**config.mk**
```make
export PLATFORM = asap7
export DESIGN_NAME = id_ex_stage_flat
export DESIGN_NICKNAME = d
export VERILOG_FILES = /design/src/rtl/id_ex_stage_pkg.sv /design/src/rtl/id_ex_stage_if.sv /design/src/rtl/id_ex_stage_load_use_detect.sv /design/src/rtl/id_ex_stage.sv /design/src/flat_wrapper.sv
export SDC_FILE = /design/constraint.sdc
export NUM_CORES = 1
export LEC_CHECK = 0
export BUFFER_PORTS_ARGS = -buffer_cell BUFx2_ASAP7_75t_R
export CORE_MARGIN = 1
export CORE_UTILIZATION = 29
export CORNER = BC
export DETAILED_ROUTE_END_ITERATION = 7
export SLEW_MARGIN = 20
export SYNTH_ARGS = -nofsm -noshare
export SYNTH_HDL_FRONTEND = slang
export SYNTH_SLANG_ARGS = --single-unit
```
**constraint.sdc**
```tcl
# times in ps, capacitances in fF
create_clock -name i_clk -period 183 [get_ports i_clk]
set_input_delay 9.15 -clock i_clk [delete_from_list [all_inputs] [get_ports i_clk]]
set_output_delay 9.15 -clock i_clk [all_outputs]
set_load 1 [all_outputs]
```
**src/rtl/id_ex_stage_pkg.sv**
```systemverilog
// Shared types for the ID/EX pipeline register: register numbers, ALU ops and the
// control bundle whose all-zero-effect value forms a pipeline bubble.
package id_ex_stage_pkg;

    localparam int unsigned CORE_XLEN = 32;

    typedef logic [4:0] reg_t;

    typedef enum logic [3:0] {
        ALU_ADD  = 4'd0,
        ALU_SUB  = 4'd1,
        ALU_SLL  = 4'd2,
        ALU_SLT  = 4'd3,
        ALU_SLTU = 4'd4,
        ALU_XOR  = 4'd5,
        ALU_SRL  = 4'd6,
        ALU_SRA  = 4'd7,
        ALU_OR   = 4'd8,
        ALU_AND  = 4'd9,
        ALU_LUI  = 4'd10
    } alu_op_t;

    typedef struct packed {
        logic    wen;
        logic    mem_read;
        logic    mem_write;
        alu_op_t alu_op;
        logic    alu_src;
    } id_ex_ctrl_t;

    localparam id_ex_ctrl_t ID_EX_BUBBLE_CTRL = '{
        wen:       1'b0,
        mem_read:  1'b0,
        mem_write: 1'b0,
        alu_op:    ALU_ADD,
        alu_src:   1'b0
    };

    function automatic logic is_x0(reg_t r);
        return r == 5'd0;
    endfunction

endpackage

```
**src/rtl/id_ex_stage_if.sv**
```systemverilog
// ID-side operand/control bundle and its registered EX-side copy.
// master drives ID and observes EX; slave is the pipeline register itself.
interface id_ex_stage_if
    import id_ex_stage_pkg::*;
#(
    parameter int unsigned XLEN = CORE_XLEN
);
    logic            i_ID_valid;
    logic [XLEN-1:0] i_ID_pc;
    reg_t            i_ID_rnum1;
    reg_t            i_ID_rnum2;
    logic            i_ID_uses_rs1;
    logic            i_ID_uses_rs2;
    reg_t            i_ID_wnum;
    logic            i_ID_wen;
    logic            i_ID_mem_read;
    logic            i_ID_mem_write;
    logic [XLEN-1:0] i_ID_rdata1;
    logic [XLEN-1:0] i_ID_rdata2;
    logic [XLEN-1:0] i_ID_imm;
    alu_op_t         i_ID_alu_op;
    logic            i_ID_alu_src;

    logic            o_EX_valid;
    logic [XLEN-1:0] o_EX_pc;
    reg_t            o_EX_rnum1;
    reg_t            o_EX_rnum2;
    logic            o_EX_uses_rs1;
    logic            o_EX_uses_rs2;
    reg_t            o_EX_wnum;
    logic            o_EX_wen;
    logic            o_EX_mem_read;
    logic            o_EX_mem_write;
    logic [XLEN-1:0] o_EX_rdata1;
    logic [XLEN-1:0] o_EX_rdata2;
    logic [XLEN-1:0] o_EX_imm;
    alu_op_t         o_EX_alu_op;
    logic            o_EX_alu_src;

    modport master (
        output i_ID_valid, i_ID_pc, i_ID_rnum1, i_ID_rnum2, i_ID_uses_rs1, i_ID_uses_rs2,
               i_ID_wnum, i_ID_wen, i_ID_mem_read, i_ID_mem_write, i_ID_rdata1, i_ID_rdata2,
               i_ID_imm, i_ID_alu_op, i_ID_alu_src,
        input  o_EX_valid, o_EX_pc, o_EX_rnum1, o_EX_rnum2, o_EX_uses_rs1, o_EX_uses_rs2,
               o_EX_wnum, o_EX_wen, o_EX_mem_read, o_EX_mem_write, o_EX_rdata1, o_EX_rdata2,
               o_EX_imm, o_EX_alu_op, o_EX_alu_src
    );

    modport slave (
        input  i_ID_valid, i_ID_pc, i_ID_rnum1, i_ID_rnum2, i_ID_uses_rs1, i_ID_uses_rs2,
               i_ID_wnum, i_ID_wen, i_ID_mem_read, i_ID_mem_write, i_ID_rdata1, i_ID_rdata2,
               i_ID_imm, i_ID_alu_op, i_ID_alu_src,
        output o_EX_valid, o_EX_pc, o_EX_rnum1, o_EX_rnum2, o_EX_uses_rs1, o_EX_uses_rs2,
               o_EX_wnum, o_EX_wen, o_EX_mem_read, o_EX_mem_write, o_EX_rdata1, o_EX_rdata2,
               o_EX_imm, o_EX_alu_op, o_EX_alu_src
    );

endinterface

```
**src/rtl/id_ex_stage_load_use_detect.sv**
```systemverilog
// Load-use hazard term: a load in EX whose non-x0 destination is read by the ID instruction.
module id_ex_stage_load_use_detect
    import id_ex_stage_pkg::*;
(
    input  logic i_ID_valid,
    input  reg_t i_ID_rnum1,
    input  reg_t i_ID_rnum2,
    input  logic i_ID_uses_rs1,
    input  logic i_ID_uses_rs2,
    input  logic i_EX_valid,
    input  logic i_EX_mem_read,
    input  reg_t i_EX_wnum,
    output logic o_lu
);

    logic w_rs1_hit;
    logic w_rs2_hit;

    assign w_rs1_hit = i_ID_uses_rs1 && (i_EX_wnum == i_ID_rnum1);
    assign w_rs2_hit = i_ID_uses_rs2 && (i_EX_wnum == i_ID_rnum2);

    assign o_lu = i_ID_valid && i_EX_valid && i_EX_mem_read && !is_x0(i_EX_wnum)
                  && (w_rs1_hit || w_rs2_hit);

endmodule

```
**src/rtl/id_ex_stage.sv**
```systemverilog
// ID/EX pipeline register with load-use bubble insertion, flush and downstream stall.
// Optional hazard counters are built when ID_EX_HAZARD_STATS_EN is defined.
module id_ex_stage
    import id_ex_stage_pkg::*;
#(
    parameter int unsigned     XLEN     = CORE_XLEN,
    parameter logic [XLEN-1:0] RESET_PC = '0
) (
    input  logic               i_clk,
    input  logic               i_rstn,
    id_ex_stage_if.slave       id_ex,
    input  logic               i_flush,
    input  logic               i_stall,
`ifdef ID_EX_HAZARD_STATS_EN
    output logic [31:0]        o_lu_stall_cnt,
    output logic [31:0]        o_flush_cnt,
`endif
    output logic               o_ID_stall
);

    logic            r_valid;
    logic [XLEN-1:0] r_pc;
    reg_t            r_rnum1;
    reg_t            r_rnum2;
    logic            r_uses_rs1;
    logic            r_uses_rs2;
    reg_t            r_wnum;
    logic [XLEN-1:0] r_rdata1;
    logic [XLEN-1:0] r_rdata2;
    logic [XLEN-1:0] r_imm;
    id_ex_ctrl_t     r_ctrl;
    logic            r_flush_pending;

    logic            w_lu;
    logic            w_kill;
    logic            w_bubble;
    id_ex_ctrl_t     w_id_ctrl;

    id_ex_stage_load_use_detect u_load_use_detect (
        .i_ID_valid    (id_ex.i_ID_valid),
        .i_ID_rnum1    (id_ex.i_ID_rnum1),
        .i_ID_rnum2    (id_ex.i_ID_rnum2),
        .i_ID_uses_rs1 (id_ex.i_ID_uses_rs1),
        .i_ID_uses_rs2 (id_ex.i_ID_uses_rs2),
        .i_EX_valid    (r_valid),
        .i_EX_mem_read (r_ctrl.mem_read),
        .i_EX_wnum     (r_wnum),
        .o_lu          (w_lu)
    );

    // A flush seen while frozen is remembered and applied on the first free edge.
    assign w_kill   = i_flush || r_flush_pending;
    assign w_bubble = w_kill || w_lu;

    assign w_id_ctrl = '{
        wen:       id_ex.i_ID_wen,
        mem_read:  id_ex.i_ID_mem_read,
        mem_write: id_ex.i_ID_mem_write,
        alu_op:    id_ex.i_ID_alu_op,
        alu_src:   id_ex.i_ID_alu_src
    };

    assign o_ID_stall = i_stall || (w_lu && !w_kill);

    always_ff @(posedge i_clk or negedge i_rstn) begin
        if (!i_rstn) begin
            r_valid         <= 1'b0;
            r_pc            <= RESET_PC;
            r_rnum1         <= '0;
            r_rnum2         <= '0;
            r_uses_rs1      <= 1'b0;
            r_uses_rs2      <= 1'b0;
            r_wnum          <= '0;
            r_rdata1        <= '0;
            r_rdata2        <= '0;
            r_imm           <= '0;
            r_ctrl          <= ID_EX_BUBBLE_CTRL;
            r_flush_pending <= 1'b0;
        end else if (i_stall) begin
            if (i_flush) begin
                r_flush_pending <= 1'b1;
            end
        end else begin
            r_flush_pending <= 1'b0;
            r_valid         <= w_bubble ? 1'b0 : id_ex.i_ID_valid;
            r_ctrl          <= w_bubble ? ID_EX_BUBBLE_CTRL : w_id_ctrl;
            r_pc            <= id_ex.i_ID_pc;
            r_rnum1         <= id_ex.i_ID_rnum1;
            r_rnum2         <= id_ex.i_ID_rnum2;
            r_uses_rs1      <= id_ex.i_ID_uses_rs1;
            r_uses_rs2      <= id_ex.i_ID_uses_rs2;
            r_wnum          <= id_ex.i_ID_wnum;
            r_rdata1        <= id_ex.i_ID_rdata1;
            r_rdata2        <= id_ex.i_ID_rdata2;
            r_imm           <= id_ex.i_ID_imm;
        end
    end

`ifdef ID_EX_HAZARD_STATS_EN
    logic [31:0] r_lu_stall_cnt;
    logic [31:0] r_flush_cnt;

    always_ff @(posedge i_clk or negedge i_rstn) begin
        if (!i_rstn) begin
            r_lu_stall_cnt <= '0;
            r_flush_cnt    <= '0;
        end else if (!i_stall) begin
            if (w_kill) begin
                r_flush_cnt <= r_flush_cnt + 32'd1;
            end else if (w_lu) begin
                r_lu_stall_cnt <= r_lu_stall_cnt + 32'd1;
            end
        end
    end

    assign o_lu_stall_cnt = r_lu_stall_cnt;
    assign o_flush_cnt    = r_flush_cnt;
`endif

    assign id_ex.o_EX_valid     = r_valid;
    assign id_ex.o_EX_pc        = r_pc;
    assign id_ex.o_EX_rnum1     = r_rnum1;
    assign id_ex.o_EX_rnum2     = r_rnum2;
    assign id_ex.o_EX_uses_rs1  = r_uses_rs1;
    assign id_ex.o_EX_uses_rs2  = r_uses_rs2;
    assign id_ex.o_EX_wnum      = r_wnum;
    assign id_ex.o_EX_wen       = r_ctrl.wen;
    assign id_ex.o_EX_mem_read  = r_ctrl.mem_read;
    assign id_ex.o_EX_mem_write = r_ctrl.mem_write;
    assign id_ex.o_EX_rdata1    = r_rdata1;
    assign id_ex.o_EX_rdata2    = r_rdata2;
    assign id_ex.o_EX_imm       = r_imm;
    assign id_ex.o_EX_alu_op    = r_ctrl.alu_op;
    assign id_ex.o_EX_alu_src   = r_ctrl.alu_src;

endmodule

```
**src/flat_wrapper.sv**
```systemverilog
// flat-port wrapper written by rule: the top's interface ports become plain ports
module id_ex_stage_flat import id_ex_stage_pkg::*;
#(
    parameter int unsigned     XLEN     = CORE_XLEN,
    parameter logic [XLEN-1:0] RESET_PC = '0
)
  (i_clk, i_rstn, i_flush, i_stall, o_ID_stall, id_ex_i_ID_valid, id_ex_i_ID_pc, id_ex_i_ID_rnum1, id_ex_i_ID_rnum2, id_ex_i_ID_uses_rs1, id_ex_i_ID_uses_rs2, id_ex_i_ID_wnum, id_ex_i_ID_wen, id_ex_i_ID_mem_read, id_ex_i_ID_mem_write, id_ex_i_ID_rdata1, id_ex_i_ID_rdata2, id_ex_i_ID_imm, id_ex_i_ID_alu_op, id_ex_i_ID_alu_src, id_ex_o_EX_valid, id_ex_o_EX_pc, id_ex_o_EX_rnum1, id_ex_o_EX_rnum2, id_ex_o_EX_uses_rs1, id_ex_o_EX_uses_rs2, id_ex_o_EX_wnum, id_ex_o_EX_wen, id_ex_o_EX_mem_read, id_ex_o_EX_mem_write, id_ex_o_EX_rdata1, id_ex_o_EX_rdata2, id_ex_o_EX_imm, id_ex_o_EX_alu_op, id_ex_o_EX_alu_src);
  id_ex_stage_if #(.XLEN(XLEN)) id_ex_i ();
  input  logic i_clk;
  input  logic i_rstn;
  input  logic i_flush;
  input  logic i_stall;
  output logic o_ID_stall;
  input wire logic [$bits(id_ex_i.i_ID_valid)-1:0] id_ex_i_ID_valid;
  input wire logic [$bits(id_ex_i.i_ID_pc)-1:0] id_ex_i_ID_pc;
  input wire logic [$bits(id_ex_i.i_ID_rnum1)-1:0] id_ex_i_ID_rnum1;
  input wire logic [$bits(id_ex_i.i_ID_rnum2)-1:0] id_ex_i_ID_rnum2;
  input wire logic [$bits(id_ex_i.i_ID_uses_rs1)-1:0] id_ex_i_ID_uses_rs1;
  input wire logic [$bits(id_ex_i.i_ID_uses_rs2)-1:0] id_ex_i_ID_uses_rs2;
  input wire logic [$bits(id_ex_i.i_ID_wnum)-1:0] id_ex_i_ID_wnum;
  input wire logic [$bits(id_ex_i.i_ID_wen)-1:0] id_ex_i_ID_wen;
  input wire logic [$bits(id_ex_i.i_ID_mem_read)-1:0] id_ex_i_ID_mem_read;
  input wire logic [$bits(id_ex_i.i_ID_mem_write)-1:0] id_ex_i_ID_mem_write;
  input wire logic [$bits(id_ex_i.i_ID_rdata1)-1:0] id_ex_i_ID_rdata1;
  input wire logic [$bits(id_ex_i.i_ID_rdata2)-1:0] id_ex_i_ID_rdata2;
  input wire logic [$bits(id_ex_i.i_ID_imm)-1:0] id_ex_i_ID_imm;
  input wire logic [$bits(id_ex_i.i_ID_alu_op)-1:0] id_ex_i_ID_alu_op;
  input wire logic [$bits(id_ex_i.i_ID_alu_src)-1:0] id_ex_i_ID_alu_src;
  output wire logic [$bits(id_ex_i.o_EX_valid)-1:0] id_ex_o_EX_valid;
  output wire logic [$bits(id_ex_i.o_EX_pc)-1:0] id_ex_o_EX_pc;
  output wire logic [$bits(id_ex_i.o_EX_rnum1)-1:0] id_ex_o_EX_rnum1;
  output wire logic [$bits(id_ex_i.o_EX_rnum2)-1:0] id_ex_o_EX_rnum2;
  output wire logic [$bits(id_ex_i.o_EX_uses_rs1)-1:0] id_ex_o_EX_uses_rs1;
  output wire logic [$bits(id_ex_i.o_EX_uses_rs2)-1:0] id_ex_o_EX_uses_rs2;
  output wire logic [$bits(id_ex_i.o_EX_wnum)-1:0] id_ex_o_EX_wnum;
  output wire logic [$bits(id_ex_i.o_EX_wen)-1:0] id_ex_o_EX_wen;
  output wire logic [$bits(id_ex_i.o_EX_mem_read)-1:0] id_ex_o_EX_mem_read;
  output wire logic [$bits(id_ex_i.o_EX_mem_write)-1:0] id_ex_o_EX_mem_write;
  output wire logic [$bits(id_ex_i.o_EX_rdata1)-1:0] id_ex_o_EX_rdata1;
  output wire logic [$bits(id_ex_i.o_EX_rdata2)-1:0] id_ex_o_EX_rdata2;
  output wire logic [$bits(id_ex_i.o_EX_imm)-1:0] id_ex_o_EX_imm;
  output wire logic [$bits(id_ex_i.o_EX_alu_op)-1:0] id_ex_o_EX_alu_op;
  output wire logic [$bits(id_ex_i.o_EX_alu_src)-1:0] id_ex_o_EX_alu_src;
  assign id_ex_i.i_ID_valid = id_ex_i_ID_valid;
  assign id_ex_i.i_ID_pc = id_ex_i_ID_pc;
  assign id_ex_i.i_ID_rnum1 = id_ex_i_ID_rnum1;
  assign id_ex_i.i_ID_rnum2 = id_ex_i_ID_rnum2;
  assign id_ex_i.i_ID_uses_rs1 = id_ex_i_ID_uses_rs1;
  assign id_ex_i.i_ID_uses_rs2 = id_ex_i_ID_uses_rs2;
  assign id_ex_i.i_ID_wnum = id_ex_i_ID_wnum;
  assign id_ex_i.i_ID_wen = id_ex_i_ID_wen;
  assign id_ex_i.i_ID_mem_read = id_ex_i_ID_mem_read;
  assign id_ex_i.i_ID_mem_write = id_ex_i_ID_mem_write;
  assign id_ex_i.i_ID_rdata1 = id_ex_i_ID_rdata1;
  assign id_ex_i.i_ID_rdata2 = id_ex_i_ID_rdata2;
  assign id_ex_i.i_ID_imm = id_ex_i_ID_imm;
  assign id_ex_i.i_ID_alu_op = id_ex_i_ID_alu_op;
  assign id_ex_i.i_ID_alu_src = id_ex_i_ID_alu_src;
  assign id_ex_o_EX_valid = id_ex_i.o_EX_valid;
  assign id_ex_o_EX_pc = id_ex_i.o_EX_pc;
  assign id_ex_o_EX_rnum1 = id_ex_i.o_EX_rnum1;
  assign id_ex_o_EX_rnum2 = id_ex_i.o_EX_rnum2;
  assign id_ex_o_EX_uses_rs1 = id_ex_i.o_EX_uses_rs1;
  assign id_ex_o_EX_uses_rs2 = id_ex_i.o_EX_uses_rs2;
  assign id_ex_o_EX_wnum = id_ex_i.o_EX_wnum;
  assign id_ex_o_EX_wen = id_ex_i.o_EX_wen;
  assign id_ex_o_EX_mem_read = id_ex_i.o_EX_mem_read;
  assign id_ex_o_EX_mem_write = id_ex_i.o_EX_mem_write;
  assign id_ex_o_EX_rdata1 = id_ex_i.o_EX_rdata1;
  assign id_ex_o_EX_rdata2 = id_ex_i.o_EX_rdata2;
  assign id_ex_o_EX_imm = id_ex_i.o_EX_imm;
  assign id_ex_o_EX_alu_op = id_ex_i.o_EX_alu_op;
  assign id_ex_o_EX_alu_src = id_ex_i.o_EX_alu_src;
  id_ex_stage #(.XLEN(XLEN), .RESET_PC(RESET_PC)) u_core (.i_clk(i_clk), .i_rstn(i_rstn), .id_ex(id_ex_i), .i_flush(i_flush), .i_stall(i_stall), .o_ID_stall(o_ID_stall));
endmodule
```
# Word level (Yosys, flattened, before mapping)
# Cells that the tools add are included.
[totals] register_bits=155 input_bits=158 out_inout_bits=155
[classes] eq_ne=3 muxes=4 n_reduce_logical=14
[ops] op="equality test 5 bit" count=2
[ops] op="2-to-1 mux 8 bit" count=1
[ops] op="logical AND 1 bit" count=7
[ops] op="zero test 5 bit" count=1
[ops] op="logical OR 1 bit" count=4
[ops] op="2-to-1 mux 1 bit" count=3
[ops] op="zero test 1 bit" count=2
[ops] op="!= test 2 bit (second input constant)" count=1

# Logic depth before layout (Yosys ltp)
# Gate-level depths: netlist of run 1.
[logic_depth] ltp_word=6 ltp_mapped=5 mapped_depth_nobuf=4

# Cells and area by module
# From an unflattened synthesis of run 1, not the netlist that was laid out.
[unflattened] cells_unflattened=676 hier_area_um2=100.515
[modules_own_cells] module="id_ex_stage" instances=1 cells_per_inst=659 area_each_um2=98.094 seq_area_each_um2=58.757
[modules_own_cells] module="id_ex_stage_load_use_detect" instances=1 cells_per_inst=17 area_each_um2=2.420 seq_area_each_um2=0.000

# Worst setup path after synthesis of run 1
# Ideal clock, no wire load.
[synth_timing] path_kind="flip-flop to output port" start="register u_core.r_wnum[4] (netlist: u_core.id_ex.o_EX_wnum[4])" end="output port o_ID_stall" t_arrival_ps=151.3 t_required_ps=173.8 setup_slack_ps=22.5 stages_incl_launch_ff=6 path_cell_list="DFFASRHQNx1 -> XOR2x2 -> AND4x1 -> AO32x1 -> BUFx6f -> AO21x2"
[synth_via] elab_chain_cells=6
[synth_rtl] item="start: declaration" line="id_ex_stage.sv:27" text="reg_t r_wnum;"
[synth_rtl] item="start signal: assignment" line="id_ex_stage.sv:92" text="r_wnum <= id_ex.i_ID_wnum;"
[synth_rtl] item="equality test 5 bit, or another cell as far along" line="id_ex_stage_load_use_detect.sv:19" text="assign w_rs1_hit = i_ID_uses_rs1 && (i_EX_wnum == i_ID_rnum1);"
[synth_rtl] item="logical AND 1 bit, or another cell as far along" line="id_ex_stage_load_use_detect.sv:19"
[synth_rtl] item="logical OR 1 bit or logical AND 1 bit (tied branches)" line="id_ex_stage_load_use_detect.sv:23, id_ex_stage_load_use_detect.sv:22"
[synth_rtl] item="logical AND 1 bit (*)" line="id_ex_stage_load_use_detect.sv:23" text="&& (w_rs1_hit || w_rs2_hit);"
[synth_rtl] item="logical AND 1 bit (*)" line="id_ex_stage.sv:63" text="assign o_ID_stall = i_stall || (w_lu && !w_kill);"
[synth_rtl] item="logical OR 1 bit (*)" line="id_ex_stage.sv:63"
[synth_rtl] item="end: declaration" line="flat_wrapper.sv:13" text="output logic o_ID_stall;"
# Every way passes the cells marked *; elsewhere a longest branch is shown, timed or not.

# Worst setup path after layout of run 1
[layout_timing] start="register u_core.r_wnum[3] (netlist: u_core.id_ex.o_EX_wnum[3])" end="output port o_ID_stall"
# Same word-level chain as after synthesis.

==> impl_metrics.json, run 1 <==
{
  "worst_ep_required_time_ps": 174,
  "dp_hpwl_mm": 2.00,
  "hold_slack_ps": -6.91,
  "fmax_mhz": 4430,
  "setup_slack_ps": -42.9,
  "worstHoldStart": "id_ex_i_ID_imm[9]",
  "cp_max_fo": 4,
  "cts.sinks": 155,
  "syn_inst": 694,
  "coreArea_um2": 340,
  "drt_drc_violations_left": 0,
  "rsz0062_at_grt": "true",
  "setup_viol": 1,
  "path_clk_slew_ps": 14,
  "setup_tns_ps": -42.9,
  "fin_crit_ps": 226,
  "tightestPinTransition_ps": 161,
  "routedWlPerCell_um": 1.72,
  "r2r-end": "u_core.id_ex.o_EX_alu_op[0]$_DFFE_PN0N_",
  "violations": "hold timing, setup timing",
  "p_leak_nw": 90.6,
  "grt_max_degree": 79,
  "yosysWarningCount": 1,
  "clockBufferDepth": 2,
  "hold_viol": 49,
  "synth_cell_type_count": 20,
  "place_area_um2": 133,
  "worstRegToRegCells": 5,
  "holdPathStages": 5,
  "post_route_cells_drive_above_1_share_pct": 63.4,
  "die_y_um": 20.6,
  "hp-class": "in -> reg",
  "syn_area_um2": 100,
  "ys_seq_elements": 155,
  "vias_per_cell": 5.49,
  "clock_latency_ps": 64,
  "ys_seq_area_share_pct": 58.7,
  "synth.avg_cell_area_um2": 0.144,
  "synthToLayoutAreaGrowth_pct": 81.1,
  "gp_congestion": 0.574,
  "wl_mm": 3.25,
  "cap_viol_max_count": 0,
  "root_buffer": "BUFx4",
  "status": "complete, but fails checks",
  "cellPowerDensity_mw_per_mm2": 19200,
  "io_buffers": 312,
  "wirelength_m2_mm": 1.13,
  "num_rows": 68,
  "numCtsBuffers": 17,
  "cp-end-kind": "primary output",
  "rr_startpoint": "u_core.id_ex.o_EX_wnum[3]$_DFFE_PN0N_",
  "path_class": "reg -> out",
  "wl_m4_um": 435,
  "maxSlewHeadroom_pct": 49.8,
  "cts_tree": "done",
  "setup.worst_path.start_class": "flip-flop",
  "diodes": 0,
  "dr.max_layer_used": "M5",
  "finalClockSkew_ps": 4.16,
  "hold_end": "u_core.id_ex.o_EX_imm[9]$_DFFE_PN0N_",
  "htreeDepth": 4,
  "critPathArrivalTime_ps": 217,
  "start_util_pct": 29.4,
  "grt_pass1_vias": 8748,
  "fin_util_pct": 53.3,
  "dr_wl_m3_mm": 1.55,
  "peakVddDrop_uv": 6690,
  "slew_violations": 0,
  "period_share_pct": 123,
  "stdcell_area_um2": 181,
  "grt_pass1_wl_mm": 4.50,
  "vias": 10400,
  "fin_nets": 1901,
  "ant_nets": 0,
  "die_area_um2": 423,
  "drt-pass1-iter-count": 4,
  "pin_count": 313,
  "drt_iter0_drc": 137,
  "reg2reg_slack_ps": 11,
  "grt-ovfl-total": 0,
  "grt_use_total_pct": 8.35,
  "die_w_um": 20.6
}
layer usage:
metal  global-route usage [%]  vias up
M1                          -     4036
M2                       18.2     5411
M3                       15.3      784
M4                       4.83      157
M5                       3.01        0
M6                          0        0
M7                          0        -
where the power goes:
group | switching, mW | internal, mW | leakage (nW) | total, mW
clock network | 0.516 | 0.775 | 5.12 | 1.29
logic | 0.413 | 0.607 | 67.6 | 1.02
registers | 0.0445 | 1.13 | 17.9 | 1.17
total | 0.973 | 2.51 | 90.6 | 3.49
registers in the layout, summed over array words and instances, names as in the netlist:
name,cells
u_core.id_ex.o_EX_rdata1,32
u_core.id_ex.o_EX_alu_src,1
u_core.id_ex.o_EX_mem_write,1
u_core.id_ex.o_EX_valid,1
u_core.id_ex.o_EX_uses_rs1,1
u_core.id_ex.o_EX_wen,1
u_core.id_ex.o_EX_rnum1,5
u_core.id_ex.o_EX_alu_op,4
u_core.id_ex.o_EX_uses_rs2,1
u_core.id_ex.o_EX_rdata2,32
u_core.id_ex.o_EX_wnum,5
u_core.id_ex.o_EX_mem_read,1
u_core.id_ex.o_EX_rnum2,5
u_core.id_ex.o_EX_pc,32
u_core.id_ex.o_EX_imm,32
u_core.r_flush_pending,1
cells in the final DEF, fill, tap and decap left out, types with 3 or more instances in the layout:
| cell | synthesis | final |
|---|---|---|
| BUFx10 | 0 | 16 |
| INVx1 | 166 | 164 |
| AND2x2 | 146 | 146 |
| OAI21x1 | 9 | 9 |
| INVx3 | 0 | 5 |
| AO21x1 | 145 | 145 |
| XOR2x2 | 9 | 9 |
| BUFx12 | 0 | 5 |
| TIEHIx1 | 1 | 155 |
| BUFx6f | 1 | 5 |
| BUFx2 | 34 | 888 |
| OR4x1 | 9 | 9 |
| INVx4 | 0 | 3 |
| BUFx3 | 0 | 18 |
| DFFASRHQNx1 | 155 | 155 |
| OA22x2 | 9 | 9 |
cell families (layout without fill, tap and decap cells):
kind of cell	count (synthesis)	after routing	share of synthesized area, %
AND/OR/NAND/NOR	160	160	14.2
flip-flops	155	155	58.7
buffers and inverters	201	1109	9.88
other	1	155	0.0437
AO/OA/AOI/OAI	167	167	15.5
XOR/XNOR	10	10	1.62
worst max path at each step:
stage	to	cells past startpoint	slack (ps)	from
after floorplan	o_ID_stall	5	23	u_core.id_ex.o_EX_wnum[4]$_DFFE_PN0N_
after global placement	u_core.id_ex.o_EX_alu_src$_DFFE_PN0N_	5	16	u_core.id_ex.o_EX_wnum[4]$_DFFE_PN0N_
after detailed placement	u_core.id_ex.o_EX_alu_op[0]$_DFFE_PN0N_	5	14	u_core.id_ex.o_EX_wnum[4]$_DFFE_PN0N_
after CTS	o_ID_stall	5	-48	u_core.id_ex.o_EX_wnum[0]$_DFFE_PN0N_
after global routing	o_ID_stall	5	-52	u_core.id_ex.o_EX_wnum[3]$_DFFE_PN0N_
final	o_ID_stall	5	-43	u_core.id_ex.o_EX_wnum[3]$_DFFE_PN0N_
critical path: stages (launching register included):
cell         delay (ps)
DFFASRHQNx1          52
XOR2x2               29
AND4x1               21
AO32x1               21
AO21x2               18
BUFx3                13
area by class of cell:
cell class,instances,area [um^2]
Fill cell,1575,159
Clock inverter,7,0.583
Tap cell,136,3.97
Multi-Input combinational cell,337,31.3
Sequential cell,155,58.8
Clock buffer,25,4.96
Inverter,166,7.32
Tie cell,155,6.78
Timing Repair Buffer,911,67.4
cells in the mapped netlist:
cell / n / area [um^2]
AND2x2: 146 / 12.8
AND3x1: 1 / 0.0875
AND4x1: 2 / 0.204
AND4x2: 1 / 0.117
AO21x1: 145 / 12.7
AO21x2: 1 / 0.102
AO32x1: 1 / 0.117
AOI211x1: 1 / 0.175
BUFx2: 34 / 2.48
BUFx6f: 1 / 0.146
DFFASRHQNx1: 155 / 58.8
INVx1: 166 / 7.26
OA21x2: 1 / 0.102
OA22x2: 9 / 1.31
OAI21x1: 9 / 1.05
OR2x2: 1 / 0.0875
OR4x1: 9 / 0.919
TIEHIx1: 1 / 0.0437
XOR2x1: 1 / 0.175
XOR2x2: 9 / 1.44
what timing repair did:
action | in CTS | in global routing
gates resized for setup | 3 | 3
endpoints found under the setup margin | 1 | 2
pin swaps | 6 | 2
hold endpoints to repair | 256 | 155
setup buffers | 3 | 1
hold buffers | 263 | 316
stage by stage:
stage	cells	setup WS [ps]	total power [mW]
final	1892	-42.9	3.49
after global routing	1892	-52.2	3.59
after CTS	1575	-47.8	3.32
after detailed placement	1277	14.0	1.88
after global placement	1277	16.1	1.87
after floorplan	848	22.5	1.59
Power figures use the tool's default switching activity.
==> run 2: changes to the inputs <==
- BUFFER_PORTS_ARGS: -buffer_cell BUFx2_ASAP7_75t_R -> -buffer_cell BUFx4_ASAP7_75t_R
- SLEW_MARGIN: 20 -> 5
==> run 2 against run 1 <==
  * The flow finishes with violations (setup timing)
  * Register-to-register slack lost 7 ps
  * Sequential cell count is the same
  * Combinational power grew 13%
  * Via count shrank 0.46%
  * Global-route usage is essentially flat
  * Worst setup slack lost 2.7 ps
  * Sequential share of layout area shrank 1.5 points
  * Hold slack gained 7.0 ps
  * Clock skew shrank 0.26 ps
==> impl_metrics.json, run 2 (synthesis gave the netlist of run 1 again) <==
{
  "dp_hpwl_mm": 1.99,
  "drt_drc_violations_left": 0,
  "cp_max_fo": 3,
  "crit_end": "o_ID_stall",
  "use_m4_pct": 4.95,
  "fin_nets": 1902,
  "setup_slack_ps": -45.6,
  "ant_nets": 0,
  "tightestPinTransition_ps": 244,
  "finalClockSkew_ps": 3.90,
  "final_cell_mix": "584 x BUFx2, 312 x BUFx4, 165 x INVx1, 155 x DFFASRHQNx1, 155 x TIEHIx1",
  "routedWlPerCell_um": 1.69,
  "cellPowerDensity_mw_per_mm2": 18400,
  "htreeDepth": 4,
  "peakVddDrop_uv": 7880,
  "clockBufferDepth": 2,
  "multi_input_area_um2": 31.3,
  "start_util_pct": 29.4,
  "vias": 10300,
  "pin_count": 313,
  "cts_tree": "done",
  "final_common_cell": "BUFx2",
  "critPathArrivalTime_ps": 220,
  "gr-usage-m3_pct": 15.0,
  "register_area_um2": 58.8,
  "status": "complete, but fails checks",
  "cp-end-kind": "primary output",
  "slowest_delay_ps": 43,
  "critPathLaunch": "u_core.id_ex.o_EX_wnum[0]$_DFFE_PN0N_",
  "io_buffers": 312,
  "die_w_um": 20.6,
  "hold_viol": 0,
  "hp-class": "in -> reg",
  "path_class": "reg -> out",
  "clock_latency_ps": 62,
  "layoutNonFillerInstCount": 1893,
  "placed_cells": 1277,
  "reg2reg_slack_ps": 4,
  "rsz0062_at_grt": "true",
  "die_area_um2": 423,
  "slew_violations": 0,
  "setup_viol": 1,
  "worstRegToRegCells": 7,
  "path_cells": "BUFx3, XOR2x2, AND4x1, AO32x1, AO21x2, BUFx6f",
  "worst_ep_required_time_ps": 174,
  "cts.sinks": 155,
  "post_route_cells_drive_above_1_share_pct": 63.3,
  "grt_use_total_pct": 8.33,
  "rr_startpoint": "u_core.id_ex.o_EX_wnum[1]$_DFFE_PN0N_",
  "period_share_pct": 125,
  "path_clk_slew_ps": 13,
  "r2r-end": "u_core.id_ex.o_EX_alu_src$_DFFE_PN0N_",
  "num_rows": 68,
  "p_leak_nw": 100,
  "grt_pass1_vias": 8614,
  "grt-ovfl-total": 0,
  "setup.worst_path.start_class": "flip-flop",
  "cpMaxStageDelayCell": "DFFASRHQNx1",
  "fin_crit_ps": 229,
  "synthToLayoutAreaGrowth_pct": 90.0,
  "grt_pass1_wl_mm": 4.51,
  "gp_congestion": 0.563,
  "numCtsBuffers": 17,
  "busiest_layer": "M2",
  "cap_viol_max_count": 0,
  "drt-pass1-iter-count": 4,
  "fmax_mhz": 4370,
  "maxSlewHeadroom_pct": 23.8,
  "vias_per_cell": 5.46,
  "die_y_um": 20.6,
  "violations": "setup timing",
  "wl_mm": 3.20,
  "coreArea_um2": 340,
  "pre_cts_ws_ps": 13.1,
  "diodes": 0,
  "drt_iter0_drc": 170,
  "grt_max_degree": 101,
  "root_buffer": "BUFx4",
  "fillers": 1636,
  "use_m2_pct": 18.7
}
-- run 2: cell count changes in the layout (fill, tap and decap cells not counted), sizes merged --
cell,before,now
BUF,936,935
INV,173,175
-- run 2: stage by stage --
stage	hold slack (ps)	area, um^2	TNS, ps	power [mW]	utilization, %
2_1_floorplan	-7.75	107	0	1.59	-
3_3_place_gp	19.9	142	0	2.00	41.9
3_5_place_dp	19.6	142	0	2.01	41.9
4_1_cts	-38.9	167	-50.8	3.35	49.0
5_1_grt	-3.67	190	-54.0	3.62	55.9
6_report	0.129	190	-45.6	3.50	55.9
-- run 2: worst min-delay path by stage --
stage / startpoint / cells after the start / end / slack (ps)
after floorplan: i_rstn / 0 / u_core.id_ex.o_EX_alu_op[0]$_DFFE_PN0N_ / -8
after global placement: i_rstn / 1 / u_core.id_ex.o_EX_imm[26]$_DFFE_PN0N_ / 20
after detailed placement: i_rstn / 1 / u_core.id_ex.o_EX_rdata1[16]$_DFFE_PN0N_ / 20
after CTS: id_ex_i_ID_pc[17] / 2 / u_core.id_ex.o_EX_pc[17]$_DFFE_PN0N_ / -39
after global routing: id_ex_i_ID_imm[4] / 5 / u_core.id_ex.o_EX_imm[4]$_DFFE_PN0N_ / -4
final: id_ex_i_ID_imm[4] / 5 / u_core.id_ex.o_EX_imm[4]$_DFFE_PN0N_ / 0.1
-- run 2: layer usage --
layer	up-vias	routed length [um]
M1	4038	-
M2	5420	1150
M3	730	1500
M4	150	434
M5	2	119
M6	0	0
M7	-	0
-- run 2: what timing repair did --
| item | 4_1_cts | 5_1_grt |
|---|---|---|
| setup buffers | 1 | 2 |
| resized for setup | 2 | 2 |
| setup endpoints to repair | 1 | 1 |
| endpoints found under the hold margin | 310 | 155 |
| pin swaps | 4 | 9 |
| hold buffers | 265 | 316 |
-- run 2: area by class of cell --
type | count | area share [%]
inverters | 166 | 3.84
well taps | 136 | 2.09
repair buffers | 912 | 40.5
multi-input cells | 337 | 16.5
tie cells | 155 | 3.57
clock buffers | 23 | 2.22
clock inverters | 9 | 0.391
flip-flops and latches | 155 | 30.9
-- run 2: worst max-delay path: cells and delay by family, from the launching register on --
family / cells / cell delay, ps
simple gates: 1 / 21
flops: 1 / 43
xor+xnor: 1 / 23
compound gates: 2 / 39
buf+inv: 2 / 30
-- run 2: power breakdown --
group	total, mW	internal (mW)	switching (mW)
registers	1.17	1.13	0.0405
logic	1.15	0.734	0.412
clock network	1.18	0.660	0.523
==> run 3: changes to the inputs <==
- CORE_MARGIN: 1 -> 0.5
- clock period: 183 -> 280 ps (I/O delays scaled with it)
==> run 3 against run 2 <==
  * The flow now finishes without violations
  * Count of clock-buffer cells in the layout unchanged
  * Total power fell by 35%
  * Sequential cell count did not move
  * Critical path depth down 1
  * First-iteration DRC count up 17%
  * Wire length is 7.5% lower
  * Clock power shrank 33%
  * Via count shrank 3.9%
==> impl_metrics.json, run 3 (synthesis gave the netlist of run 1 again) <==
{
  "cts_setup_buffers": 0,
  "pin_count": 313,
  "cap_viol_max_count": 0,
  "fmax_mhz": 3820,
  "coreArea_um2": 340,
  "cp-end-kind": "primary output",
  "htreeDepth": 4,
  "cp_max_fo": 10,
  "status": "complete, no violations",
  "die_w_um": 19.6,
  "diodes": 0,
  "path_clk_slew_ps": 17,
  "vias_per_cell": 5.49,
  "grt-ovfl-total": 0,
  "drt_iter0_drc": 199,
  "hold_viol": 0,
  "hp-class": "in -> reg",
  "final_cell_mix": "503 x BUFx2, 313 x BUFx4, 165 x INVx1, 155 x DFFASRHQNx1, 155 x TIEHIx1",
  "fin_crit_ps": 262,
  "grt_pass1_wl_mm": 4.29,
  "drt_drc_violations_left": 0,
  "peakVddDrop_uv": 4670,
  "numCtsBuffers": 17,
  "p_leak_nw": 95.0,
  "fin_nets": 1818,
  "drt-pass1-iter-count": 4,
  "grt_use_total_pct": 8.70,
  "rsz0062_at_grt": "false",
  "placed_cells": 1276,
  "root_buffer": "BUFx4",
  "grt_pass1_vias": 8732,
  "layoutNonFillerInstCount": 1808,
  "path_class": "reg -> out",
  "post_cts_resized": 0,
  "setup.worst_path.start_class": "flip-flop",
  "cts_hold_buffers": 264,
  "worst_ep_required_time_ps": 266,
  "critPathArrivalTime_ps": 248,
  "clockBufferDepth": 2,
  "num_rows": 68,
  "gp_congestion": 0.572,
  "grt_max_degree": 78,
  "die_area_um2": 383,
  "cts_tree": "done",
  "vias": 9934,
  "start_util_pct": 29.4,
  "cellPowerDensity_mw_per_mm2": 12400,
  "synthToLayoutAreaGrowth_pct": 83.1,
  "io_buffers": 312,
  "cts.sinks": 155,
  "period_share_pct": 93.4,
  "ant_nets": 0,
  "dp_hpwl_mm": 1.85,
  "finalClockSkew_ps": 4.18,
  "setup_viol": 0,
  "setup_tns_ps": 0,
  "maxSlewHeadroom_pct": 46.5,
  "slew_violations": 0,
  "tightestPinTransition_ps": 171,
  "wl_mm": 2.96,
  "die_y_um": 19.6,
  "fin_util_pct": 53.9,
  "clock_latency_ps": 63,
  "final_common_cell": "BUFx2",
  "routedWlPerCell_um": 1.64,
  "post_route_cells_drive_above_1_share_pct": 61.5
}
[run 3: area by class of cell]
class                   instances  area, um^2
fillers                      1623         157
repair buffers                828        69.9
flip-flops and latches        155        58.8
multi-input cells             337        31.3
inverters                     166        7.29
tie cells                     155        6.78
clock buffers                  23        4.39
well taps                     136        3.97
clock inverters                 8       0.685
[run 3: final timing paths]
kind	slack, ps	cells after the start	endpoint	from
setup / recovery	18	5	o_ID_stall	u_core.id_ex.o_EX_wnum[1]$_DFFE_PN0N_
hold / removal	2	5	u_core.id_ex.o_EX_rdata1[7]$_DFFE_PN0N_	id_ex_i_ID_rdata1[7]
setup reg to reg	87	5	u_core.id_ex.o_EX_mem_write$_DFFE_PN0N_	u_core.id_ex.o_EX_wnum[1]$_DFFE_PN0N_
hold reg to reg	50	2	u_core.id_ex.o_EX_alu_op[1]$_DFFE_PN0N_	u_core.id_ex.o_EX_alu_op[1]$_DFFE_PN0N_
max in group asynchronous	182	5	u_core.id_ex.o_EX_rdata1[9]$_DFFE_PN0N_	i_rstn
min in group asynchronous	8	4	u_core.id_ex.o_EX_pc[18]$_DFFE_PN0N_	i_rstn
[run 3: layer usage]
layer | wire length, um | track usage (%) | up-vias
M1 | - | - | 3869
M2 | 1080 | 19.8 | 5226
M3 | 1400 | 16.1 | 690
M4 | 385 | 4.73 | 149
M5 | 100 | 2.50 | 0
M6 | 0 | 0 | 0
M7 | 0 | 0 | -
[run 3: through the flow]
stage	cell area, um^2	hold WS, ps	setup WS, ps	power (mW)
after floorplan	107	-2.90	115	1.04
after global placement	142	33.4	81.0	1.30
after detailed placement	142	33.6	81.0	1.30
after CTS	166	-34.1	15.7	2.19
after global routing	183	-2.05	6.56	2.34
final	183	1.94	18.5	2.27
[run 3: worst max-delay path, stage by stage (launching register included)]
cell	delay [ps]
DFFASRHQNx1	51
AND4x2	31
AOI211x1	41
AND3x1	26
AO21x2	16
BUFx4	18
[run 3: power breakdown]
group / switching [mW] / internal [mW] / leakage, nW
combinational: 0.256 / 0.454 / 72.5
sequential: 0.0287 / 0.739 / 17.9
clock: 0.341 / 0.450 / 4.64
total: 0.626 / 1.64 / 95.0
